--- config.mk ---
export PLATFORM = asap7
export DESIGN_NAME = seg7_scan_display
export DESIGN_NICKNAME = d
export VERILOG_FILES = /design/src/rtl/seg7_scan_display_pkg.sv /design/src/rtl/seg7_char_rom.sv /design/src/rtl/seg7_scan_display.sv
export SDC_FILE = /design/constraint.sdc
export NUM_CORES = 1
export LEC_CHECK = 0
export ABC_AREA = 1
export BUFFER_PORTS_ARGS = -buffer_cell BUFx3_ASAP7_75t_R
export CAP_MARGIN = 20
export CORE_ASPECT_RATIO = 1.1
export CORE_MARGIN = 1
export CORE_UTILIZATION = 46
export CORNER = BC
export DETAILED_ROUTE_END_ITERATION = 10
export HOLD_SLACK_MARGIN = 8.0
export PLACE_DENSITY = 0.66
export SLEW_MARGIN = 20
export SYNTH_ARGS = -nofsm -noshare
export SYNTH_HDL_FRONTEND = slang
export SYNTH_SLANG_ARGS = --single-unit
--- constraint.sdc ---
# times in ps, capacitances in fF
create_clock -name clk -period 440 [get_ports clk]
set_input_delay 0 -clock clk [delete_from_list [all_inputs] [get_ports clk]]
set_output_delay 0 -clock clk [all_outputs]
set_load 1 [all_outputs]
--- src/rtl/seg7_scan_display_pkg.sv ---
// Shared character-code definitions for the 4-digit 7-segment display path.
// The game modes build their 20-bit seg_data bus from these same codes, so the
// display and its producers always agree on the encoding.
package seg7_scan_display_pkg;

    localparam int NUM_DIGITS = 4;
    localparam int CODE_W     = 5;
    localparam int SEG_W      = 7;

    // 5-bit character codes
    localparam logic [CODE_W-1:0] C_0     = 5'd0;
    localparam logic [CODE_W-1:0] C_1     = 5'd1;
    localparam logic [CODE_W-1:0] C_2     = 5'd2;
    localparam logic [CODE_W-1:0] C_3     = 5'd3;
    localparam logic [CODE_W-1:0] C_4     = 5'd4;
    localparam logic [CODE_W-1:0] C_5     = 5'd5;
    localparam logic [CODE_W-1:0] C_6     = 5'd6;
    localparam logic [CODE_W-1:0] C_7     = 5'd7;
    localparam logic [CODE_W-1:0] C_8     = 5'd8;
    localparam logic [CODE_W-1:0] C_9     = 5'd9;
    localparam logic [CODE_W-1:0] C_g     = 5'd9;   // '9' doubles as 'g'
    localparam logic [CODE_W-1:0] C_A     = 5'd10;
    localparam logic [CODE_W-1:0] C_b     = 5'd11;
    localparam logic [CODE_W-1:0] C_C     = 5'd12;
    localparam logic [CODE_W-1:0] C_E     = 5'd13;
    localparam logic [CODE_W-1:0] C_F     = 5'd14;
    localparam logic [CODE_W-1:0] C_U     = 5'd15;
    localparam logic [CODE_W-1:0] C_P     = 5'd16;
    localparam logic [CODE_W-1:0] C_o     = 5'd17;
    localparam logic [CODE_W-1:0] C_L     = 5'd18;
    localparam logic [CODE_W-1:0] C_d     = 5'd19;
    localparam logic [CODE_W-1:0] C_n     = 5'd20;
    localparam logic [CODE_W-1:0] C_r     = 5'd21;
    localparam logic [CODE_W-1:0] C_H     = 5'd22;
    localparam logic [CODE_W-1:0] C_t     = 5'd23;
    localparam logic [CODE_W-1:0] C_DASH  = 5'd24;  // 24..30 all render '-'
    localparam logic [CODE_W-1:0] C_BLANK = 5'd31;

    // Active-low segment pattern with every segment off
    localparam logic [SEG_W-1:0] SEG_OFF = 7'h7F;

    // Four blank characters, used as the snapshot reset value
    localparam logic [NUM_DIGITS*CODE_W-1:0] DATA_BLANK = {NUM_DIGITS{C_BLANK}};

endpackage

--- src/rtl/seg7_char_rom.sv ---
// Combinational character ROM: 5-bit char code -> active-low segment pattern.
// Ports:
//   code    in  5  character code (see seg7_scan_display_pkg)
//   pattern out 7  segments {g,f,e,d,c,b,a}, 0 = segment lit
module seg7_char_rom
    import seg7_scan_display_pkg::*;
(
    input  logic [CODE_W-1:0] code,
    output logic [SEG_W-1:0]  pattern
);

    always_comb begin
        pattern = 7'b0111111;  // codes 24..30: '-'
        case (code)
            C_0:     pattern = 7'b1000000;
            C_1:     pattern = 7'b1111001;
            C_2:     pattern = 7'b0100100;
            C_3:     pattern = 7'b0110000;
            C_4:     pattern = 7'b0011001;
            C_5:     pattern = 7'b0010010;
            C_6:     pattern = 7'b0000010;
            C_7:     pattern = 7'b1111000;
            C_8:     pattern = 7'b0000000;
            C_9:     pattern = 7'b0010000;
            C_A:     pattern = 7'b0001000;
            C_b:     pattern = 7'b0000011;
            C_C:     pattern = 7'b1000110;
            C_E:     pattern = 7'b0000110;
            C_F:     pattern = 7'b0001110;
            C_U:     pattern = 7'b1000001;
            C_P:     pattern = 7'b0001100;
            C_o:     pattern = 7'b0100011;
            C_L:     pattern = 7'b1000111;
            C_d:     pattern = 7'b0100001;
            C_n:     pattern = 7'b0101011;
            C_r:     pattern = 7'b0101111;
            C_H:     pattern = 7'b0001001;
            C_t:     pattern = 7'b0000111;
            C_BLANK: pattern = SEG_OFF;
            default: pattern = 7'b0111111;
        endcase
    end

endmodule

--- src/rtl/seg7_scan_display.sv ---
// Time-multiplexed driver for a common-anode 4-digit 7-segment display.
// Snapshots seg_data/blink_mask/dp_mask once per frame (no tearing), blanks
// all anodes at the start of every digit slot (anti-ghosting) and blinks
// selected digits from a free-running blink timer.
// Ports:
//   clk          in   1   system clock
//   reset        in   1   synchronous, active-high reset
//   seg_data     in  20   {d3,d2,d1,d0} char codes, d3 leftmost
//   blink_mask   in   4   bit k: digit k dark during blink-off phase
//   dp_mask      in   4   bit k: decimal point of digit k lit
//   seg          out  7   {g,f,e,d,c,b,a}, active low
//   dp           out  1   decimal point, active low
//   an           out  4   anodes, active low, an[3] leftmost
//   frame_start  out  1   one-cycle pulse after a snapshot is taken
module seg7_scan_display
    import seg7_scan_display_pkg::*;
#(
    parameter int REFRESH_DIV = 100_000,
    parameter int BLANK_CYC   = 1_000,
    parameter int BLINK_DIV   = 50_000_000
) (
    input  logic                           clk,
    input  logic                           reset,
    input  logic [NUM_DIGITS*CODE_W-1:0]   seg_data,
    input  logic [NUM_DIGITS-1:0]          blink_mask,
    input  logic [NUM_DIGITS-1:0]          dp_mask,
    output logic [SEG_W-1:0]               seg,
    output logic                           dp,
    output logic [NUM_DIGITS-1:0]          an,
    output logic                           frame_start
);

    localparam int SLOT_W  = (REFRESH_DIV > 1) ? $clog2(REFRESH_DIV) : 1;
    localparam int BLINK_W = (BLINK_DIV > 1)   ? $clog2(BLINK_DIV)   : 1;

    logic [SLOT_W-1:0]                    slot_cnt;
    logic [1:0]                           digit_idx;
    logic [BLINK_W-1:0]                   blink_cnt;
    logic                                 blink_on;
    logic [NUM_DIGITS-1:0][CODE_W-1:0]    shadow_code;
    logic [NUM_DIGITS-1:0]                shadow_blink;
    logic [NUM_DIGITS-1:0]                shadow_dp;

    logic                                 slot_wrap;
    logic                                 frame_load;
    logic [SEG_W-1:0]                     rom_seg;
    logic [SEG_W-1:0]                     seg_nxt;
    logic                                 dp_nxt;
    logic [NUM_DIGITS-1:0]                an_nxt;

    assign slot_wrap  = (slot_cnt == SLOT_W'(REFRESH_DIV - 1));
    // Snapshot lands during the blank window of slot 0, so the new frame's
    // first lit cycle already sees the fresh shadow.
    assign frame_load = (digit_idx == 2'd0) && (slot_cnt == '0);

    seg7_char_rom u_rom (
        .code    (shadow_code[digit_idx]),
        .pattern (rom_seg)
    );

    // Scan and blink counters
    always_ff @(posedge clk) begin
        if (reset) begin
            slot_cnt  <= '0;
            digit_idx <= 2'd0;
            blink_cnt <= '0;
            blink_on  <= 1'b1;
        end else begin
            if (slot_wrap) begin
                slot_cnt  <= '0;
                digit_idx <= digit_idx + 2'd1;
            end else begin
                slot_cnt  <= slot_cnt + SLOT_W'(1);
            end
            if (blink_cnt == BLINK_W'(BLINK_DIV - 1)) begin
                blink_cnt <= '0;
                blink_on  <= ~blink_on;
            end else begin
                blink_cnt <= blink_cnt + BLINK_W'(1);
            end
        end
    end

    // Frame-atomic shadow of the display inputs
    always_ff @(posedge clk) begin
        if (reset) begin
            shadow_code  <= DATA_BLANK;
            shadow_blink <= '0;
            shadow_dp    <= '0;
        end else if (frame_load) begin
            shadow_code  <= seg_data;
            shadow_blink <= blink_mask;
            shadow_dp    <= dp_mask;
        end
    end

    // Next-output decode for the current slot
    always_comb begin
        an_nxt  = '1;
        seg_nxt = SEG_OFF;
        dp_nxt  = 1'b1;
        if (slot_cnt >= SLOT_W'(BLANK_CYC) &&
            !(shadow_blink[digit_idx] && !blink_on)) begin
            an_nxt            = '1;
            an_nxt[digit_idx] = 1'b0;
            seg_nxt           = rom_seg;
            dp_nxt            = ~shadow_dp[digit_idx];
        end
    end

    // Registered outputs
    always_ff @(posedge clk) begin
        if (reset) begin
            an          <= '1;
            seg         <= SEG_OFF;
            dp          <= 1'b1;
            frame_start <= 1'b0;
        end else begin
            an          <= an_nxt;
            seg         <= seg_nxt;
            dp          <= dp_nxt;
            frame_start <= frame_load;
        end
    end

endmodule

==> results.md, run 1 <==
- Initial DRC Count: 103
- H-tree levels: 3
- Mapped Area: 73.7 um2
- # rows: 48
- DPL Wire Length: 901 um
- Drt drc: 0
- Slew Limit Fails: 0
- Total gr overflow: 0
- Worst-Margin Slew: 139 ps
- Yosys warns: 1
- Lkg Pwr: 56.5 nW
- Via density: 5.99
- Reg2Reg Setup Slack: 124 ps
- Drt first pass iters: 4
- Max clock buf depth: 2
- Starting density of the core: 0.473
- Worst setup EP type: flop
- Max-Cap Viols: 0
- Dpl cells: 698
- VDD IR-drop max: 2.71 mV
- Worst-skew pair later-pin latency: 49 ps
- Die area: 215 um2
- Hold depth: 7
- Total core area: 156 um2
- Wire length on M2: 519 um
- Seq/Total Area, Yosys: 0.344
- Critical Setup Path Class: reg2reg
- Root Buffer: BUFx4
- WP data required: 482 ps
- Crit Path Max Fanout: 30
- Io pins: 43
- R2R Path Start: digit_idx[0]
- PD cells: 7760 mW/mm2
- Setup violations, final: 0
- RSZ-0062 raised after global routing: false
- Number of setup buffers added after CTS: 0
- Port Buffers: 42
- Final #Nets: 777
- Worst slack, placed: 144 ps
- Antenna Cells: 0
- Reg2reg end: shadow_code[11]
- Startpoint of the worst hold path: seg_data[4]
- Area Growth Syn to Fin: 22.5%
- M3 wire length: 667 um
- Mapped Cells: 577
- Sink Count: 87
- Slew margin rel.: 0.565
- Worst Reg2Reg Path Length in Cells: 9
- Die height: 15.3 um
- Fin crit share: 0.718
- Final instance count without filler cells: 848
- WHS Endpoint: shadow_code[4]
- Layout fillers: 830
- M4 WL post-DR: 64 um
- Unique masters post-synth: 34
- Min Tclk post-route: 316 ps
- Final Hold Viols: 0
- Routed wire length: 1.29 mm
- Total power: 701 uW
- Share of layout cells above drive strength 1: 0.392
- Multi-input gate area: 42.4 um2
- Largest net degree at the start of global routing: 32
- GPL Wtd Cong: 0.547
- Post-synthesis net count: 607
- Top Metal Used: M5
- Worst hold-check path type: in2reg
- Die W: 14.1 um
- GR Util All Layers: 0.0783
- Fin Setup TNS: 0 ps
- Synth Register Bits: 87
- Clk slew on worst S/H paths: 21 ps
- Startpoint Class: flop
- Avg Cell Area, Syn: 0.128 um2
- Main synth FF type: DFFHQNx1
- Area occupied by registers: 25.4 um2
- PnR worst setup slack: 124 ps
- CTS tree: done
- WL/cell: 1.52 um
- Vias in the first global route: 5106
- Clock Skews: 3.03 ps
- Fraction of registers with async set/reset: 0
- Post-route antenna net violation count: 0
- Final core utilization: 0.579
- CP arrival: 358 ps
- Vias: 5081
- Status: finished clean
- Max Clk Rate: 3.16 GHz
- First-pass GRT wire length: 2.20 mm
- CTS Buf Count: 9
## cell type report
cell class,instances,share of cell area
Clock buffer,14,0.0258
Clock inverter,2,0.00161
Inverter,78,0.0397
Multi-Input combinational cell,392,0.469
Sequential cell,87,0.281
Tap cell,96,0.0310
Timing Repair Buffer,179,0.152
## cells by family after synthesis
logic type	count (synthesis)	share of synthesized area
XOR/XNOR	23	0.0500
flip-flops	87	0.344
buffers and inverters	98	0.0834
AO/OA/AOI/OAI	110	0.172
AND/OR/NAND/NOR	259	0.350
## worst max-delay path: stages (launching register included)
cell	delay (ps)
DFFHQNx1	91
AND2x4	39
AND2x2	17
AND2x2	16
NAND3x2	41
BUFx6f	36
NOR2x1	13
BUFx2	16
OAI21x1	8
BUFx2	16
## flip-flops by register name, summed over array words and instances (netlist names)
register,count
seg,7
shadow_blink,4
an,4
blink_cnt,26
frame_start,1
shadow_dp,4
blink_on,1
slot_cnt,17
shadow_code,20
digit_idx,2
dp,1
## how the worst max path moves through the flow
stage,from,to,cells past startpoint
final,digit_idx[0],shadow_code[11],9
after detailed placement,digit_idx[0],seg[2],9
after CTS,digit_idx[0],shadow_code[0],9
after global routing,digit_idx[0],shadow_code[7],9
after floorplan,blink_cnt[0],blink_cnt[18],7
after global placement,digit_idx[0],seg[2],9
## layer usage
layer  GRT usage  vias up
M1             -     2177
M2         0.166     2736
M3         0.167      135
M4        0.0181       33
M5        0.0276        0
M6             0        0
M7             0        -
## power breakdown
part / internal [mW] / switching, mW
Sequential: 0.311 / 0.00933
Clock: 0.145 / 0.107
Combinational: 0.0625 / 0.0661
## stage by stage
| step | area [um2] | hold slack [ps] |
|---|---|---|
| finish | 90.4 | 9.89 |
| global route | 90.4 | 8.34 |
| CTS | 90.4 | 8.06 |
| detailed placement | 78.1 | 15.5 |
| global placement | 78.1 | 15.3 |
| floorplan | 73.7 | 2.77 |
## cell usage after synthesis (all sizes together) (2+ instances only)
library cell / count / area share
OR4: 12 / 0.017
AOI22: 3 / 0.0059
NOR2: 100 / 0.13
OAI21: 52 / 0.082
AND2: 39 / 0.049
NAND3: 14 / 0.030
XNOR2: 6 / 0.013
AO22: 4 / 0.0071
AND4: 7 / 0.0099
AOI21: 38 / 0.060
BUF: 20 / 0.035
NOR3: 5 / 0.011
OA21: 4 / 0.0055
OR3: 2 / 0.0024
NAND2: 53 / 0.067
DFFHQN: 87 / 0.34
INV: 78 / 0.049
XOR2: 17 / 0.037
AND3: 22 / 0.026
OR2: 4 / 0.0047
AO21: 8 / 0.0095
## timing repair
item,CTS,global route
hold endpoints to repair,51,0
resized for setup,0,0
hold buffers,134,0
## cell usage in the layout, fill, tap and decap left out, types with 8 or more instances in the layout
cell type	n
NOR2x2	17
OAI21x1	52
BUFx4	9
AOI21x1	38
AND2x2	36
AO21x1	8
XOR2x2	17
NAND2x1	48
NOR2x1	83
BUFx3	44
INVx1	72
BUFx2	135
DFFHQNx1	87
NAND3x1	13
OR4x1	12
AND3x1	22
Power figures use the tool's default switching activity.
==> run 2, diff against run 1 <==
- clock period: 440 -> 310 ps (I/O delays scaled with it)
==> run 2 against run 1 <==
Net effect: power increased by 43%; critical path type unchanged; maximum frequency increased by 16%; worst hold slack improved by 0.15 ps; sequential power increased by 42%; cell count decreased by 0.59%; largest power group unchanged.
==> results.md, run 2 (synthesis gave the netlist of run 1 again) <==
- Worst setup EP type: flop
- Total gr overflow: 0 (unchanged)
- Critical Setup Path Class: reg2reg
- Startpoint Class: flop
- CTS tree: done
- Final Hold Viols: 0 (unchanged)
- Clk slew on worst S/H paths: 20 ps (about the same)
- Largest net degree at the start of global routing: 32 (unchanged)
- Most common cell after layout, fill and taps aside: BUFx2
- Fin crit share: 0.881 (+0.163)
- Total power: 1.00 mW (+43%)
- Worst-skew pair later-pin latency: 49 ps (about the same)
- Die height: 15.3 um (unchanged)
- Min Tclk post-route: 273 ps (-42.9 ps)
- Vias in the first global route: 5007 (-1.9%)
- Biggest register: blink_cnt
- Drt drc: 0 (unchanged)
- Area Growth Syn to Fin: 22.2%
- R2R Path Start: digit_idx[0]
- Setup violations, final: 0 (unchanged)
- Crit Path Max Fanout: 23 (-23%)
- M3 wire length: 642 um (-3.7%)
- GPL Wtd Cong: 0.548 (+0.18%)
- Dpl cells: 704 (+0.86%)
- Worst-Margin Slew: 109 ps (-30.7 ps)
- Layout fillers: 849 (+2.3%)
- Worst hold-check path type: in2reg
- Final #Nets: 772 (-0.64%)
- Hold depth: 7 (unchanged)
- M4 WL post-DR: 58 um (-9.4%)
- Max Clk Rate: 3.66 GHz (+16%)
- DPL Wire Length: 889 um (-1.3%)
- CP arrival: 315 ps (-43 ps)
- Wire length on M2: 524 um (+0.96%)
- GR Util All Layers: 0.0768 (-0.00148)
- Final instance count without filler cells: 843 (-0.59%)
- Share of layout cells above drive strength 1: 0.388 (-0.00407)
- RSZ-0062 raised after global routing: false
- Reg2Reg Setup Slack: 37 ps (-87 ps)
- Antenna Cells: 0 (unchanged)
- Clock Skews: 3.23 ps (+0.199 ps)
- Fin Setup TNS: 0 ps (unchanged)
- PD cells: 11100 mW/mm2 (+43%)
- Io pins: 43 (unchanged)
- Routed wire length: 1.26 mm (-2.2%)
- Worst Reg2Reg Path Length in Cells: 9 (unchanged)
- Status: finished clean
- Root Buffer: BUFx4
- WP data required: 352 ps (-130 ps)
- Startpoint of the worst hold path: seg_data[10]
- Number of setup buffers added after CTS: 0 (unchanged)
- CTS Buf Count: 9 (unchanged)
- Port Buffers: 42 (unchanged)
- H-tree levels: 3 (unchanged)
- WL/cell: 1.50 um (-1.6%)
- Slew Limit Fails: 0 (unchanged)
- Initial DRC Count: 84 (-18%)
- Max-Cap Viols: 0 (unchanged)
- WHS Endpoint: shadow_code[10]
- Die area: 215 um2 (unchanged)
- Die W: 14.1 um (unchanged)
- Post-route antenna net violation count: 0 (unchanged)
- Vias: 4990 (-1.8%)
- Total core area: 156 um2 (unchanged)
- Most frequent cells in the layout: BUFx2 (124), DFFHQNx1 (87), NOR2x1 (83)
- Reg2reg end: shadow_dp[2]
- Sink Count: 87 (unchanged)
- First-pass GRT wire length: 2.17 mm (-1.4%)
- Starting density of the core: 0.473 (unchanged)
- # rows: 48 (unchanged)
- Via density: 5.92 (-1.2%)
- Max reg flops: 26 (unchanged)
- VDD IR-drop max: 3.58 mV (+32%)
- Slew margin rel.: 0.660 (+0.0959)
- Max clock buf depth: 2 (unchanged)
- Largest registers in the final layout: blink_cnt (26), shadow_code (20), slot_cnt (17)
- Drt first pass iters: 3 (-1)
- Lkg Pwr: 56.8 nW (+0.55%)
run 2: cell types whose count changed in the layout (fill, tap and decap cells not counted), sizes merged:
cell and delta:
BUF -4, INV -1
run 2: report_power, final:
group          leakage, nW  switching [mW]  internal [mW]  total [mW]
combinational         41.5          0.0937         0.0876       0.181
clock                 2.27           0.154          0.213       0.367
sequential            13.1          0.0130          0.442       0.455
total                 56.8           0.261          0.742        1.00
run 2: through the flow:
stage / hold slack (ps) / worst slack (ps) / utilization / cell area [um2]
2_1_floorplan: 2.77 / 118 / - / 73.7
3_3_place_gp: 15.4 / 45.1 / 0.504 / 78.6
3_5_place_dp: 15.4 / 42.1 / 0.504 / 78.6
4_1_cts: 8.06 / 38.6 / 0.577 / 90.1
5_1_grt: 8.67 / 25.9 / 0.578 / 90.1
6_report: 10.0 / 36.8 / 0.578 / 90.1
run 2: timing repair:
| item | in CTS | in global routing |
|---|---|---|
| resized for setup | 0 | 0 |
| endpoints found under the hold margin | 50 | 1 |
| hold buffers | 122 | 1 |
run 2: how the worst max path moves through the flow:
stage | cells past startpoint | from | slack [ps] | endpoint
after floorplan | 7 | blink_cnt[0] | 118 | blink_cnt[18]
after global placement | 9 | digit_idx[0] | 45 | seg[0]
after detailed placement | 9 | digit_idx[0] | 42 | seg[0]
after CTS | 9 | digit_idx[0] | 39 | shadow_dp[0]
after global routing | 9 | digit_idx[0] | 26 | shadow_dp[2]
final | 9 | digit_idx[0] | 37 | shadow_dp[2]
run 2: cell type report:
class / instances / area (um2) / area share
clock inverter: 1 / 0.102 / 0.00113
multi-input combinational: 392 / 42.4 / 0.470
sequential: 87 / 25.4 / 0.281
timing repair buffer: 174 / 13.5 / 0.150
clock buffer: 15 / 2.45 / 0.0272
inverter: 78 / 3.59 / 0.0398
tap: 96 / 2.80 / 0.0311
run 2: layer usage:
layer	GRT usage	part of all wire
M3	0.162	0.51
M2	0.166	0.42
M4	0.0174	0.046
M5	0.0266	0.028
M6	0	0
M7	0	0
run 2: worst max-delay path, stage by stage (launching register included):
cell and delay [ps]:
DFFHQNx1 70, AND2x4 32, AND2x2 16, AND2x2 16, NAND3x2 35, BUFx3 39, OAI21x1 10, BUFx2 19
AOI21x1 9, BUFx2 15
==> run 3, diff against run 2 <==
- CORE_UTILIZATION: 46 -> 35
- CTS_BUF_LIST: unset -> BUFx4_ASAP7_75t_R
- PLACE_DENSITY: 0.66 -> unset
==> run 3 against run 2 <==
Net effect: sequential share of layout area is 0.31 points lower; first-iteration DRC count rose by 71%; global-route usage fell by 1.6 points; flip-flop and latch count unchanged; critical path type unchanged; critical endpoint is now shadow_code[2]; largest power group unchanged.
==> results.md, run 3 (synthesis gave the netlist of run 1 again) <==
- Via density: 5.68 (-4.1%)
- Drt first pass iters: 3 (unchanged)
- # rows: 56 (+17%)
- Total gr overflow: 0 (unchanged)
- Most common cell after layout, fill and taps aside: BUFx2
- M4 WL post-DR: 64 um (+10%)
- Min Tclk post-route: 245 ps (-28.7 ps)
- Delay of the slowest critical-path stage: 60 ps (-10 ps)
- Starting density of the core: 0.354 (-0.118)
- Worst hold-check path type: in2reg
- GPL Wtd Cong: 0.553 (+0.93%)
- Vias: 4973 (-0.34%)
- Worst slack, placed: 82.7 ps (+40.6 ps)
- Share of layout cells above drive strength 1: 0.402 (+0.0136)
- Final Hold Viols: 0 (unchanged)
- Routed wire length: 1.30 mm (+2.9%)
- H-tree levels: 3 (unchanged)
- Cell Chain, Critical Path: AND2x4, AND2x2, AND2x2, NAND3x2, BUFx6f, NOR2x1, BUFx2, OAI21x1, BUFx2
- Total core area: 208 um2 (+33%)
- Design Area, Final: 91.1 um2 (+1.1%)
- Post-CTS Resized: 0 (unchanged)
- Area Growth Syn to Fin: 23.6%
- Final #Nets: 789 (+2.2%)
- WL/cell: 1.48 um (-1.0%)
- Worst setup EP type: flop
- WP buf/inv: 3 (unchanged)
- Most frequent cells in the layout: BUFx2 (138), DFFHQNx1 (87), NOR2x1 (83)
- Biggest register: blink_cnt
- Slew margin rel.: 0.656 (-0.00480)
- CP arrival: 287 ps (-28 ps)
- First-pass GRT wire length: 2.20 mm (+1.4%)
- WP data required: 352 ps (about the same)
- Antenna Cells: 0 (unchanged)
- Critical path's top delay family: simple AND/OR/NAND/NOR gates
- Largest net degree at the start of global routing: 32 (unchanged)
- Number of setup buffers added after CTS: 0 (unchanged)
- Worst-Margin Slew: 110 ps (+1.54 ps)
- Wire length on M2: 513 um (-2.1%)
- Final instance count without filler cells: 876 (+3.9%)
- Root Buffer: BUFx4
- Hold_buf cts: 138 (+13%)
- Clk slew on worst S/H paths: 22 ps (+2 ps)
- Setup violations, final: 0 (unchanged)
- Fin crit share: 0.789 (-0.0925)
- Die area: 273 um2 (+27%)
- M3 wire length: 686 um (+6.9%)
- Max-Cap Viols: 0 (unchanged)
- Port Buffers: 42 (unchanged)
- Worst-skew pair later-pin latency: 50 ps (about the same)
- Slew Limit Fails: 0 (unchanged)
- Crit Path Max Fanout: 22 (-4.3%)
- PnR worst setup slack: 65.5 ps (+28.7 ps)
- Post-route antenna net violation count: 0 (unchanged)
- Drt drc: 0 (unchanged)
- Max reg flops: 26 (unchanged)
- Cell Area, Placed: 79.3 um2 (+0.82%)
- Lkg Pwr: 56.5 nW (-0.53%)
- RSZ-0062 raised after global routing: false
- Max Clk Rate: 4.09 GHz (+12%)
- CTS tree: done
- GR Util All Layers: 0.0611 (-0.0157)
- Max clock buf depth: 2 (unchanged)
- Fin Setup TNS: 0 ps (unchanged)
- PD cells: 9870 mW/mm2 (-11%)
- CTS Buf Count: 9 (unchanged)
- Clock Skews: 3.37 ps (+0.143 ps)
- Critical Setup Path Class: reg2reg
- VDD IR-drop max: 2.87 mV (-20%)
- Dpl cells: 722 (+2.6%)
- Largest registers in the final layout: blink_cnt (26), shadow_code (20), slot_cnt (17)
- Status: finished clean
- DPL Wire Length: 922 um (+3.8%)
- Hold Worst Slack: 10.1 ps (+0.0250 ps)
- Die W: 15.8 um (+13%)
- Vias in the first global route: 5039 (+0.64%)
- Die height: 17.2 um (+13%)
- Initial DRC Count: 144 (+71%)
- Crit-path slowest cell: DFFHQNx1
- Sink Count: 87 (unchanged)
- Startpoint Class: flop
- Io pins: 43 (unchanged)
[run 3: changes by cell type in the layout (fill, tap and decap cells not counted), sizes merged]
cell,delta
BUF,+11
INV,+5
CKINVDC,+1
[run 3: per-stage QoR]
stage | utilization | power [mW]
floorplan | - | 0.591
detailed placement | 0.381 | 0.609
global placement | 0.381 | 0.608
global route | 0.438 | 0.926
finish | 0.438 | 0.900
CTS | 0.438 | 0.903
[run 3: layer usage]
layer  up-vias  track usage  part of all wire
M7           -            0                 0
M6           0            0                 0
M5           0       0.0172             0.025
M4          39       0.0171             0.049
M3         127        0.131              0.53
M2        2606        0.131              0.40
M1        2201            -                 -
[run 3: worst paths after layout]
| check | from | to | slack, ps | cells after the start |
|---|---|---|---|---|
| max | digit_idx[0] | shadow_code[2] | 65 | 9 |
| min reg2reg | blink_on | blink_on | 48 | 2 |
| max reg2reg | digit_idx[0] | shadow_code[2] | 65 | 9 |
| min | dp_mask[1] | shadow_dp[1] | 10 | 7 |
[run 3: power by group]
part | total (mW) | leakage (nW) | internal [mW] | switching (mW)
Combinational | 0.188 | 42.2 | 0.0919 | 0.0958
Sequential | 0.454 | 13.1 | 0.442 | 0.0126
Clock | 0.258 | 1.22 | 0.0873 | 0.170
Total | 0.900 | 56.5 | 0.621 | 0.279
[run 3: tightest hold or removal path, cell delays in order]
cell and delay, ps:
BUFx2 11, BUFx3 11, BUFx2 13, OAI21x1 7, BUFx2 13, AOI21x1 5
BUFx2 12
[run 3: cell type report]
type,count,area (um2)
fill,1049,117
multi-input combinational,392,42.4
sequential,87,25.4
timing repair buffer,191,14.8
inverter,78,3.59
tap,112,3.27
clock buffer,9,0.919
clock inverter,7,0.889
